==> src/rtl/button_event_arbiter_pkg.sv <==
// button_event_arbiter_pkg: shared types, constants and helpers for the button event arbiter.
package button_event_arbiter_pkg;

    localparam int CLK_PERIOD_NS = 8;

    typedef enum logic {SLOT_EMPTY, SLOT_FULL} slot_state_e;

    function automatic logic [4:0] popcount16(input logic [15:0] v);
        logic [4:0] c;
        c = '0;
        for (int i = 0; i < 16; i++) c = c + 5'(v[i]);
        return c;
    endfunction

endpackage

==> src/rtl/rr_priority_picker.sv <==
// rr_priority_picker: round-robin pick of the first request at or above ptr, wrapping.
module rr_priority_picker #(
    parameter int WIDTH = 4,
    parameter int ID_W  = $clog2(WIDTH)
) (
    input  logic [WIDTH-1:0] req,
    input  logic [ID_W-1:0]  ptr,
    output logic [WIDTH-1:0] gnt,
    output logic [ID_W-1:0]  gnt_id
);

    logic [2*WIDTH-1:0] dbl;
    logic [WIDTH-1:0]   rot;
    logic [ID_W-1:0]    off;
    logic [ID_W:0]      sum;
    logic               hit;

    always_comb begin
        dbl = {req, req} >> ptr;
        rot = dbl[WIDTH-1:0];
        off = '0;
        hit = 1'b0;
        // descending scan so the lowest rotated index wins
        for (int i = WIDTH - 1; i >= 0; i--) begin
            if (rot[i]) begin
                off = ID_W'(i);
                hit = 1'b1;
            end
        end
        sum    = {1'b0, off} + {1'b0, ptr};
        gnt_id = (sum >= (ID_W+1)'(WIDTH)) ? ID_W'(sum - (ID_W+1)'(WIDTH)) : sum[ID_W-1:0];
        gnt    = hit ? (WIDTH'(1) << gnt_id) : '0;
    end

endmodule

==> src/rtl/button_event_arbiter.sv <==
// button_event_arbiter: serializes per-channel edge pulses into one valid/ready event stream
// with round-robin service and a saturating drop counter.
module button_event_arbiter
    import button_event_arbiter_pkg::*;
#(
    parameter  int WIDTH = 4,
    parameter  int CNT_W = 8,
    localparam int ID_W  = $clog2(WIDTH)
) (
    input  logic             clk,
    input  logic             rst_n,
    input  logic [WIDTH-1:0] edge_pulse,
    output logic             evt_valid,
    output logic [ID_W-1:0]  evt_id,
    input  logic             evt_ready,
    output logic [WIDTH-1:0] pending,
    output logic [CNT_W-1:0] drop_count,
    input  logic             drop_clear
);

    slot_state_e      state_q, state_d;
    logic [WIDTH-1:0] pending_q, pending_d, pick_gnt, gnt, drops;
    logic [ID_W-1:0]  pick_id, evt_id_q, evt_id_d, rr_q, rr_d;
    logic [CNT_W-1:0] drop_q, drop_d;
    logic [CNT_W+4:0] drop_sum;
    logic             xfer, grant_en;

    rr_priority_picker #(.WIDTH(WIDTH), .ID_W(ID_W)) u_picker (
        .req    (pending_q),
        .ptr    (rr_q),
        .gnt    (pick_gnt),
        .gnt_id (pick_id)
    );

    always_comb begin
        xfer      = (state_q == SLOT_FULL) && evt_ready;
        grant_en  = ((state_q == SLOT_EMPTY) || xfer) && (|pending_q);
        gnt       = grant_en ? pick_gnt : '0;
        pending_d = (pending_q & ~gnt) | edge_pulse;
        drops     = edge_pulse & pending_q & ~gnt;
        state_d   = grant_en ? SLOT_FULL : (xfer ? SLOT_EMPTY : state_q);
        evt_id_d  = grant_en ? pick_id : evt_id_q;
        rr_d      = grant_en ? ((pick_id == ID_W'(WIDTH - 1)) ? '0 : pick_id + 1'b1) : rr_q;
        // clear applies to the old count only; same-cycle drops still land
        drop_sum  = (drop_clear ? '0 : (CNT_W+5)'(drop_q)) + (CNT_W+5)'(popcount16(16'(drops)));
        drop_d    = (drop_sum > (CNT_W+5)'({CNT_W{1'b1}})) ? '1 : drop_sum[CNT_W-1:0];
    end

    always_ff @(posedge clk or negedge rst_n) begin
        if (!rst_n) begin
            state_q   <= SLOT_EMPTY;
            pending_q <= '0;
            evt_id_q  <= '0;
            rr_q      <= '0;
            drop_q    <= '0;
        end else begin
            state_q   <= state_d;
            pending_q <= pending_d;
            evt_id_q  <= evt_id_d;
            rr_q      <= rr_d;
            drop_q    <= drop_d;
        end
    end

    assign evt_valid  = (state_q == SLOT_FULL);
    assign evt_id     = evt_id_q;
    assign pending    = pending_q;
    assign drop_count = drop_q;

endmodule

==> config.mk <==
export PLATFORM = ihp-sg13g2
export DESIGN_NAME = button_event_arbiter
export DESIGN_NICKNAME = d
export VERILOG_FILES = /design/src/rtl/button_event_arbiter_pkg.sv /design/src/rtl/rr_priority_picker.sv /design/src/rtl/button_event_arbiter.sv
export SDC_FILE = /design/constraint.sdc
export NUM_CORES = 1
export LEC_CHECK = 0
export ABC_AREA = 1
export BUFFER_PORTS_ARGS = -buffer_cell sg13g2_buf_2
export CAP_MARGIN = 20
export CORE_MARGIN = 25
export CORE_UTILIZATION = 51
export DETAILED_ROUTE_END_ITERATION = 8
export GPL_ROUTABILITY_DRIVEN = 0
export PLACE_DENSITY = 0.79
export SYNTH_ARGS = -nofsm -noshare
export SYNTH_HDL_FRONTEND = slang
export SYNTH_HIERARCHICAL = 1
export SYNTH_SLANG_ARGS = --single-unit
export TNS_END_PERCENT = 30
==> constraint.sdc <==
create_clock -name clk -period 1.9 [get_ports clk]
set_input_delay 0.285 -clock clk [delete_from_list [all_inputs] [get_ports clk]]
set_output_delay 0.285 -clock clk [all_outputs]
set_load 0.01 [all_outputs]
==> results of run 1 <==
-- routing by layer --
layer / up-vias / global-route usage
Metal5: - / 0
Metal4: 0 / 0.00169
Metal3: 55 / 0.0733
Metal2: 618 / 0.124
Metal1: 723 / -
-- how the worst max path moves through the flow --
stage	slack (ps)	end
after floorplan	-120	drop_count[0]$_DFF_PN0_
final	-440	drop_count[6]$_DFF_PN0_
after CTS	-290	drop_count[6]$_DFF_PN0_
after global placement	-150	drop_count[4]$_DFF_PN0_
after detailed placement	-280	drop_count[6]$_DFF_PN0_
after global routing	-670	drop_count[6]$_DFF_PN0_
-- power by group --
part	total [mW]	internal, mW	switching [mW]
clock	0.133	0.0569	0.0764
combinational	1.68	0.795	0.887
sequential	0.711	0.643	0.0680
-- through the flow --
stage	std cells	area (um2)	util	total power, mW
after floorplan	163	2200	-	1.54
after global placement	214	2620	0.668	1.86
after detailed placement	214	2620	0.668	1.92
after CTS	244	2840	0.725	2.22
after global routing	262	3030	0.773	2.73
final	262	3030	0.773	2.53
-- critical path, delay by kind of cell (launching register included) --
family	cells	cell delay, ps
flops	1	270
simple gates	19	1510
compound gates	1	80
buf+inv	5	360
-- flip-flops by register name (all words and copies together) (netlist names) --
signal,flops
drop_count,8
pending,4
evt_id,2
rr_q,2
evt_valid,1
-- area by class of cell --
cell class	count	area share
timing repair buffer	91	0.237
clock buffer	5	0.0150
multi-input combinational	128	0.426
inverter	18	0.0395
clock inverter	3	0.00539
sequential	17	0.277
-- cells in the mapped netlist --
library cell and n:
nand2_1 40, nand2_2 27, dfrbpq_1 17, nand3_1 15, inv_1 14, nor2_2 6, nor2_1 5, xnor2_1 5
nor2b_1 4, o21ai_1 4, a21oi_2 3, nand2b_1 3, nand4_1 3, nor2b_2 3, a21oi_1 2, inv_2 2
a21o_1 1, inv_4 1, inv_8 1, mux2_1 1, nand2b_2 1, nor3_1 1, nor3_2 1, nor4_2 1
or2_1 1, xor2_1 1
-- kinds of logic after synthesis --
group / after synthesis / synth area share
buf+inv: 18 / 0.0545
xor+xnor: 6 / 0.0397
flops: 17 / 0.379
mux: 1 / 0.00826
compound gates: 10 / 0.0504
simple gates: 111 / 0.468
-- repair_timing --
action,4_1_cts,5_1_grt
pin swaps,7,16
resized for setup,1,13
setup buffers,22,19
hold buffers,0,0
setup endpoints to repair,8,9
-- layout by cell type (no fill, tap or decap) --
cell type  count
a21o_1         1
a21oi_1        2
a21oi_2        3
buf_1         65
buf_2         29
buf_4          2
dfrbpq_1      14
dfrbpq_2       3
inv_1         17
inv_2          2
inv_4          1
inv_8          1
mux2_1         1
nand2_1       32
nand2_2       35
nand2b_1       2
nand2b_2       2
nand3_1       15
nand4_1        3
nor2_1         4
nor2_2         7
nor2b_1        3
nor2b_2        4
nor3_2         2
nor4_2         1
o21ai_1        4
or2_1          1
xnor2_1        5
xor2_1         1
==> key figures, run 1 <==
Route
  • Metal2 WL: approximately 2.8 mm
  • Top Layer Used: Metal4
  • Initial DRC Count: 168
  • Vias per cell: between 5 and 6
  • Drt first pass iters: 4
  • Antenna viol nets, final: 0
  • DRT Wirelength: 5.20 mm
  • Via count: around 1,400
  • Routed wl Metal4: roughly 360 um
  • Avg WL per Cell: 19.8 um
  • Wire length on Metal3: between 2 and 2.5 mm
  • Drt drc: 0

Worst setup path
  • Critical path required time: 1960 ps
  • Slowest CP cell: dfrbpq_2
  • Critical path's most frequent cell: nand2_2
  • CP Launch Point: rr_q[0]$_DFFE_PN0P_
  • Critical Path Sink Type: flop
  • Critical path class: reg2reg
  • Worst r2r src: rr_q[0]$_DFFE_PN0P_
  • Crit-path max FO: 7
  • Startpoint Class: flop
  • Max stage delay on crit path: roughly 270 ps
  • WP data arrival: approximately 2400 ps
  • Setup slack, reg-to-reg: -440 ps
  • R2R depth: 25
  • RR Endpoint: drop_count[6]$_DFF_PN0_

STA
  • Fin Setup TNS: -4230 ps
  • Worst slew margin: 0.909
  • Slew of the pin with the lowest slew margin: 228 ps
  • Final period util: 1.23
  • RSZ-0062 raised after global routing: true
  • Slew Viols, Final: 0
  • Setup-failing EPs final: 11
  • Max-fanout violation count: 0
  • Clock skew: 4.84 ps
  • Worst setup margin: -441 ps
  • WHS: 275 ps
  • Hold Fails Final Rpt: 0
  • Crit path time final: approximately 2300 ps
  • Max Clock Freq: 0.427 GHz

Layout
  • Sequential cell area: between 800 and 900 um2
  • Area of the multi-input gates: 1290 um2
  • Fin nets: 269
  • Number of diodes: 0
  • Layout Area Growth over Synthesis: 38.0%
  • Fillers: 171
  • Share of layout cells above drive strength 1: 0.351

GRT
  • Largest net degree at the start of global routing: 9
  • GRT Util Overall: 0.0483
  • First-pass GRT wire length: 7.55 mm
  • Vias in the first global route: 1,298
  • Congestion Overflow GR: 0
  • Antenna violations before repair: 0

Pwr
  • VDD IR max: 0.0171 V
  • PD cells: 834 nW/um2
  • Leakage power: roughly 77 nW

Clock network
  • Skew-Pair Late Insertion Delay: 180 ps
  • # H-tree levels: 2
  • Reg clk slew, reported paths: ~50 ps
  • CTS Root Cell: buf_2
  • CTS sink count: 17
  • CTS Buffer Depth: 2
  • TritonCTS Buffers: 5
  • CTS tree: done

Synth
  • Yosys warning total: 4
  • Mapped Area: around 2200 um2
  • Sequential share of the synthesized area: 0.379
  • Seq cells post-synth: 17
  • Unique cell type count in the Yosys netlist: 26
  • Post-Syn Nets: 171
  • Post-synthesis cell count: approximately 160
  • Cell accounting for the most synthesized area: dfrbpq_1
  • Ranking of synthesized cells by area: dfrbpq_1, nand2_2, nand2_1, nand3_1, inv_1
  • Syn_area_per_cell: around 13 um2
  • Post-synth top area share: 0.379

Floorplan
  • Top-Level Pins: 23
  • Die ar.: 13,400 um2
  • Die height: 116 um
  • Initial core utilization: 0.560
  • Core area: 3920 um2
  • Tapcells: 0
  • Rows: 16
  • Die span in x: 116 um

Job
  • Max-Cap Viols: 0

Outcome
  • Status: finished, violations left
  • Failing checks: setup timing

Placement
  • DPL Wire Length: 3.60 mm
  • Place WS: -283 ps
  • Port bufs: 22

Min path
  • Worst hold path type: in2async
Note: power is estimated with default switching activity, not from simulation.
==> run 2: changes to the inputs <==
--- a/config.mk
+++ b/config.mk
@@ -10,11 +10,13 @@
 export CAP_MARGIN = 20
 export CORE_MARGIN = 25
 export CORE_UTILIZATION = 51
+export CTS_CLUSTER_SIZE = 6
 export DETAILED_ROUTE_END_ITERATION = 8
 export GPL_ROUTABILITY_DRIVEN = 0
 export PLACE_DENSITY = 0.79
+export REMOVE_ABC_BUFFERS = 1
 export SYNTH_ARGS = -nofsm -noshare
 export SYNTH_HDL_FRONTEND = slang
 export SYNTH_HIERARCHICAL = 1
 export SYNTH_SLANG_ARGS = --single-unit
-export TNS_END_PERCENT = 30
+export TNS_END_PERCENT = 1
==> key figures, run 2 (synthesis gave the netlist of run 1 again) <==
Outcome
  • Status: finished, violations left (unchanged)
  • Failing checks: setup timing (unchanged)

Pwr
  • Leakage power: 90.4 nW (was 77.4 nW)
  • VDD IR max: 0.0106 V (was 0.0171 V)
  • PD cells: 764 nW/um2 (was 834 nW/um2)
  • Total Power: 2.09 mW (was 2.53 mW)

Clock network
  • CTS Root Cell: buf_2 (unchanged)
  • CTS tree: done (unchanged)
  • Reg clk slew, reported paths: 60 ps (was 50 ps)
  • Skew-Pair Late Insertion Delay: 190 ps (was 180 ps)
  • # H-tree levels: 2 (unchanged)
  • CTS sink count: 17 (unchanged)
  • TritonCTS Buffers: 5 (unchanged)
  • CTS Buffer Depth: 2 (unchanged)
  • Hold Buf Count CTS: 0 (unchanged)

GRT
  • Antenna violations before repair: 0 (unchanged)
  • Congestion Overflow GR: 0 (unchanged)
  • Vias in the first global route: 1,172 (was 1,298)
  • Largest net degree at the start of global routing: 9 (unchanged)
  • GRT Util Overall: 0.0463 (was 0.0483)
  • First-pass GRT wire length: 7.10 mm (was 7.55 mm)

STA
  • Clock skew: 12.1 ps (was 4.84 ps)
  • Final period util: 1.15 (was 1.23)
  • Worst setup margin: -286 ps (was -441 ps)
  • Max-fanout violation count: 0 (unchanged)
  • Slew of the pin with the lowest slew margin: 230 ps (was 228 ps)
  • RSZ-0062 raised after global routing: true (unchanged)
  • Crit path time final: 2190 ps (was 2340 ps)
  • Setup-failing EPs final: 8 (was 11)
  • Max Clock Freq: 0.457 GHz (was 0.427 GHz)
  • Fin Setup TNS: -2050 ps (was -4230 ps)
  • Slew Viols, Final: 0 (unchanged)
  • Worst slew margin: 0.908 (was 0.909)
  • Hold Fails Final Rpt: 0 (unchanged)

Min path
  • Worst hold path type: in2reg (was in2async)
  • Hold path endpoint: pending[1]$_DFF_PN0_
  • Worst Hold Depth: 2
  • Hold_sp: edge_pulse[1]

Worst setup path
  • Setup slack, reg-to-reg: -290 ps (was -440 ps)
  • WP data arrival: 2260 ps (was 2400 ps)
  • Critical path class: reg2reg (unchanged)
  • Startpoint Class: flop (unchanged)
  • Critical path required time: 1970 ps (was 1960 ps)
  • RR Endpoint: drop_count[3]$_DFF_PN0_ (was drop_count[6]$_DFF_PN0_)
  • Worst r2r src: rr_q[0]$_DFFE_PN0P_ (unchanged)
  • Critical Path Sink Type: flop (unchanged)
  • R2R depth: 26 (was 25)
  • Crit-path max FO: 7 (unchanged)

Route
  • Vias per cell: 5.37 (was 5.33)
  • Drt first pass iters: 4 (unchanged)
  • Antenna viol nets, final: 0 (unchanged)
  • Via count: 1,203 (was 1,396)
  • Avg WL per Cell: 19.8 um (about the same)
  • DRT Wirelength: 4.44 mm (was 5.20 mm)
  • Drt drc: 0 (unchanged)
  • Initial DRC Count: 138 (was 168)

Layout
  • Number of diodes: 0 (unchanged)
  • Most common cell after layout, fill and taps aside: nand2_1 (was buf_1)
  • Most frequent cells in the layout: nand2_1, nand2_2, buf_2 (was buf_1, nand2_2, nand2_1)
  • Number of flip-flops in the largest register: 8 (unchanged)
  • Fin nets: 231 (was 269)
  • Layout Area Growth over Synthesis: 24.9% (was 38.0%)
  • Fillers: 200 (was 171)
  • Share of layout cells above drive strength 1: 0.375 (was 0.351)

Placement
  • DPL Wire Length: 3.66 mm (was 3.60 mm)
  • Port bufs: 22 (unchanged)
  • Place WS: -323 ps (was -283 ps)

Floorplan
  • Die span in x: 116 um (unchanged)
  • Initial core utilization: 0.560 (unchanged)
  • Top-Level Pins: 23 (unchanged)
  • Die ar.: 13,400 um2 (unchanged)
  • Core area: 3920 um2 (unchanged)
  • Tapcells: 0 (unchanged)
  • Rows: 16 (unchanged)
  • Die height: 116 um (unchanged)

Job
  • Max-Cap Viols: 0 (unchanged)
-- run 2: changes by cell type in the layout (fill, tap and decap cells not counted), sizes merged --
cell,before,now
buf,96,58
-- run 2: report_power, final --
part / internal [mW] / total [mW] / switching [mW]
clock: 0.0570 / 0.139 / 0.0818
combinational: 0.550 / 1.26 / 0.712
sequential: 0.640 / 0.693 / 0.0532
total: 1.25 / 2.09 / 0.847
-- run 2: worst max-delay path by stage --
stage                     depth (start not counted)                 endpoint                 from
after floorplan                                  22  drop_count[0]$_DFF_PN0_  rr_q[0]$_DFFE_PN0P_
after global placement                           25  drop_count[6]$_DFF_PN0_  rr_q[0]$_DFFE_PN0P_
after detailed placement                         26  drop_count[6]$_DFF_PN0_  rr_q[0]$_DFFE_PN0P_
after CTS                                        27  drop_count[6]$_DFF_PN0_  rr_q[0]$_DFFE_PN0P_
after global routing                             26  drop_count[1]$_DFF_PN0_  rr_q[0]$_DFFE_PN0P_
final                                            26  drop_count[3]$_DFF_PN0_  rr_q[0]$_DFFE_PN0P_
-- run 2: metal layers --
layer / share of wire / wire length [um] / vias to the layer above / GRT usage
Metal3: 0.41 / 1800 / 38 / 0.0668
Metal5: 0 / 0 / - / 0
Metal4: 0.038 / 168 / 0 / 0
Metal2: 0.56 / 2460 / 515 / 0.125
Metal1: - / - / 650 / -
-- run 2: layout make-up --
| cell class | instances | area, um2 | share of cell area |
|---|---|---|---|
| inverter | 18 | 120 | 0.0437 |
| clock buffer | 5 | 45.4 | 0.0165 |
| clock inverter | 3 | 16.3 | 0.00596 |
| sequential | 17 | 835 | 0.304 |
| multi-input combinational | 128 | 1270 | 0.463 |
| timing repair buffer | 53 | 457 | 0.167 |
-- run 2: timing repair --
| action | 4_1_cts | 5_1_grt |
|---|---|---|
| setup buffers | 2 | 0 |
| resized for setup | 5 | 2 |
| setup endpoints to repair | 8 | 8 |
| pin swaps | 5 | 1 |
-- run 2: stage by stage --
stage / instances / hold slack (ps) / util / instance area [um2]
final: 224 / 267 / 0.700 / 2740
after global routing: 224 / 253 / 0.700 / 2740
after CTS: 224 / 262 / 0.698 / 2730
after detailed placement: 214 / 283 / 0.671 / 2630
after global placement: 214 / 279 / 0.671 / 2630
after floorplan: 163 / 292 / - / 2200
-- run 2: worst max-delay path: stages (launching register included) --
cell and delay [ps]:
dfrbpq_2 200, buf_8 90, inv_8 30, nand2_2 40
nand2_2 60, nand2_2 40, nand2_2 70, nor2_2 100
nand2_2 70, nand2_1 50, nand2_2 60, nand2_1 50
nand2_2 70, nor2_2 50, nand3_1 120, nand3_1 70
nand2_2 80, nand3_1 80, nand3_1 120, a21oi_2 100
nor2b_2 40, nor2b_2 100, buf_1 110, nor2_1 40
a21oi_1 70, or2_1 80, nand2_1 60
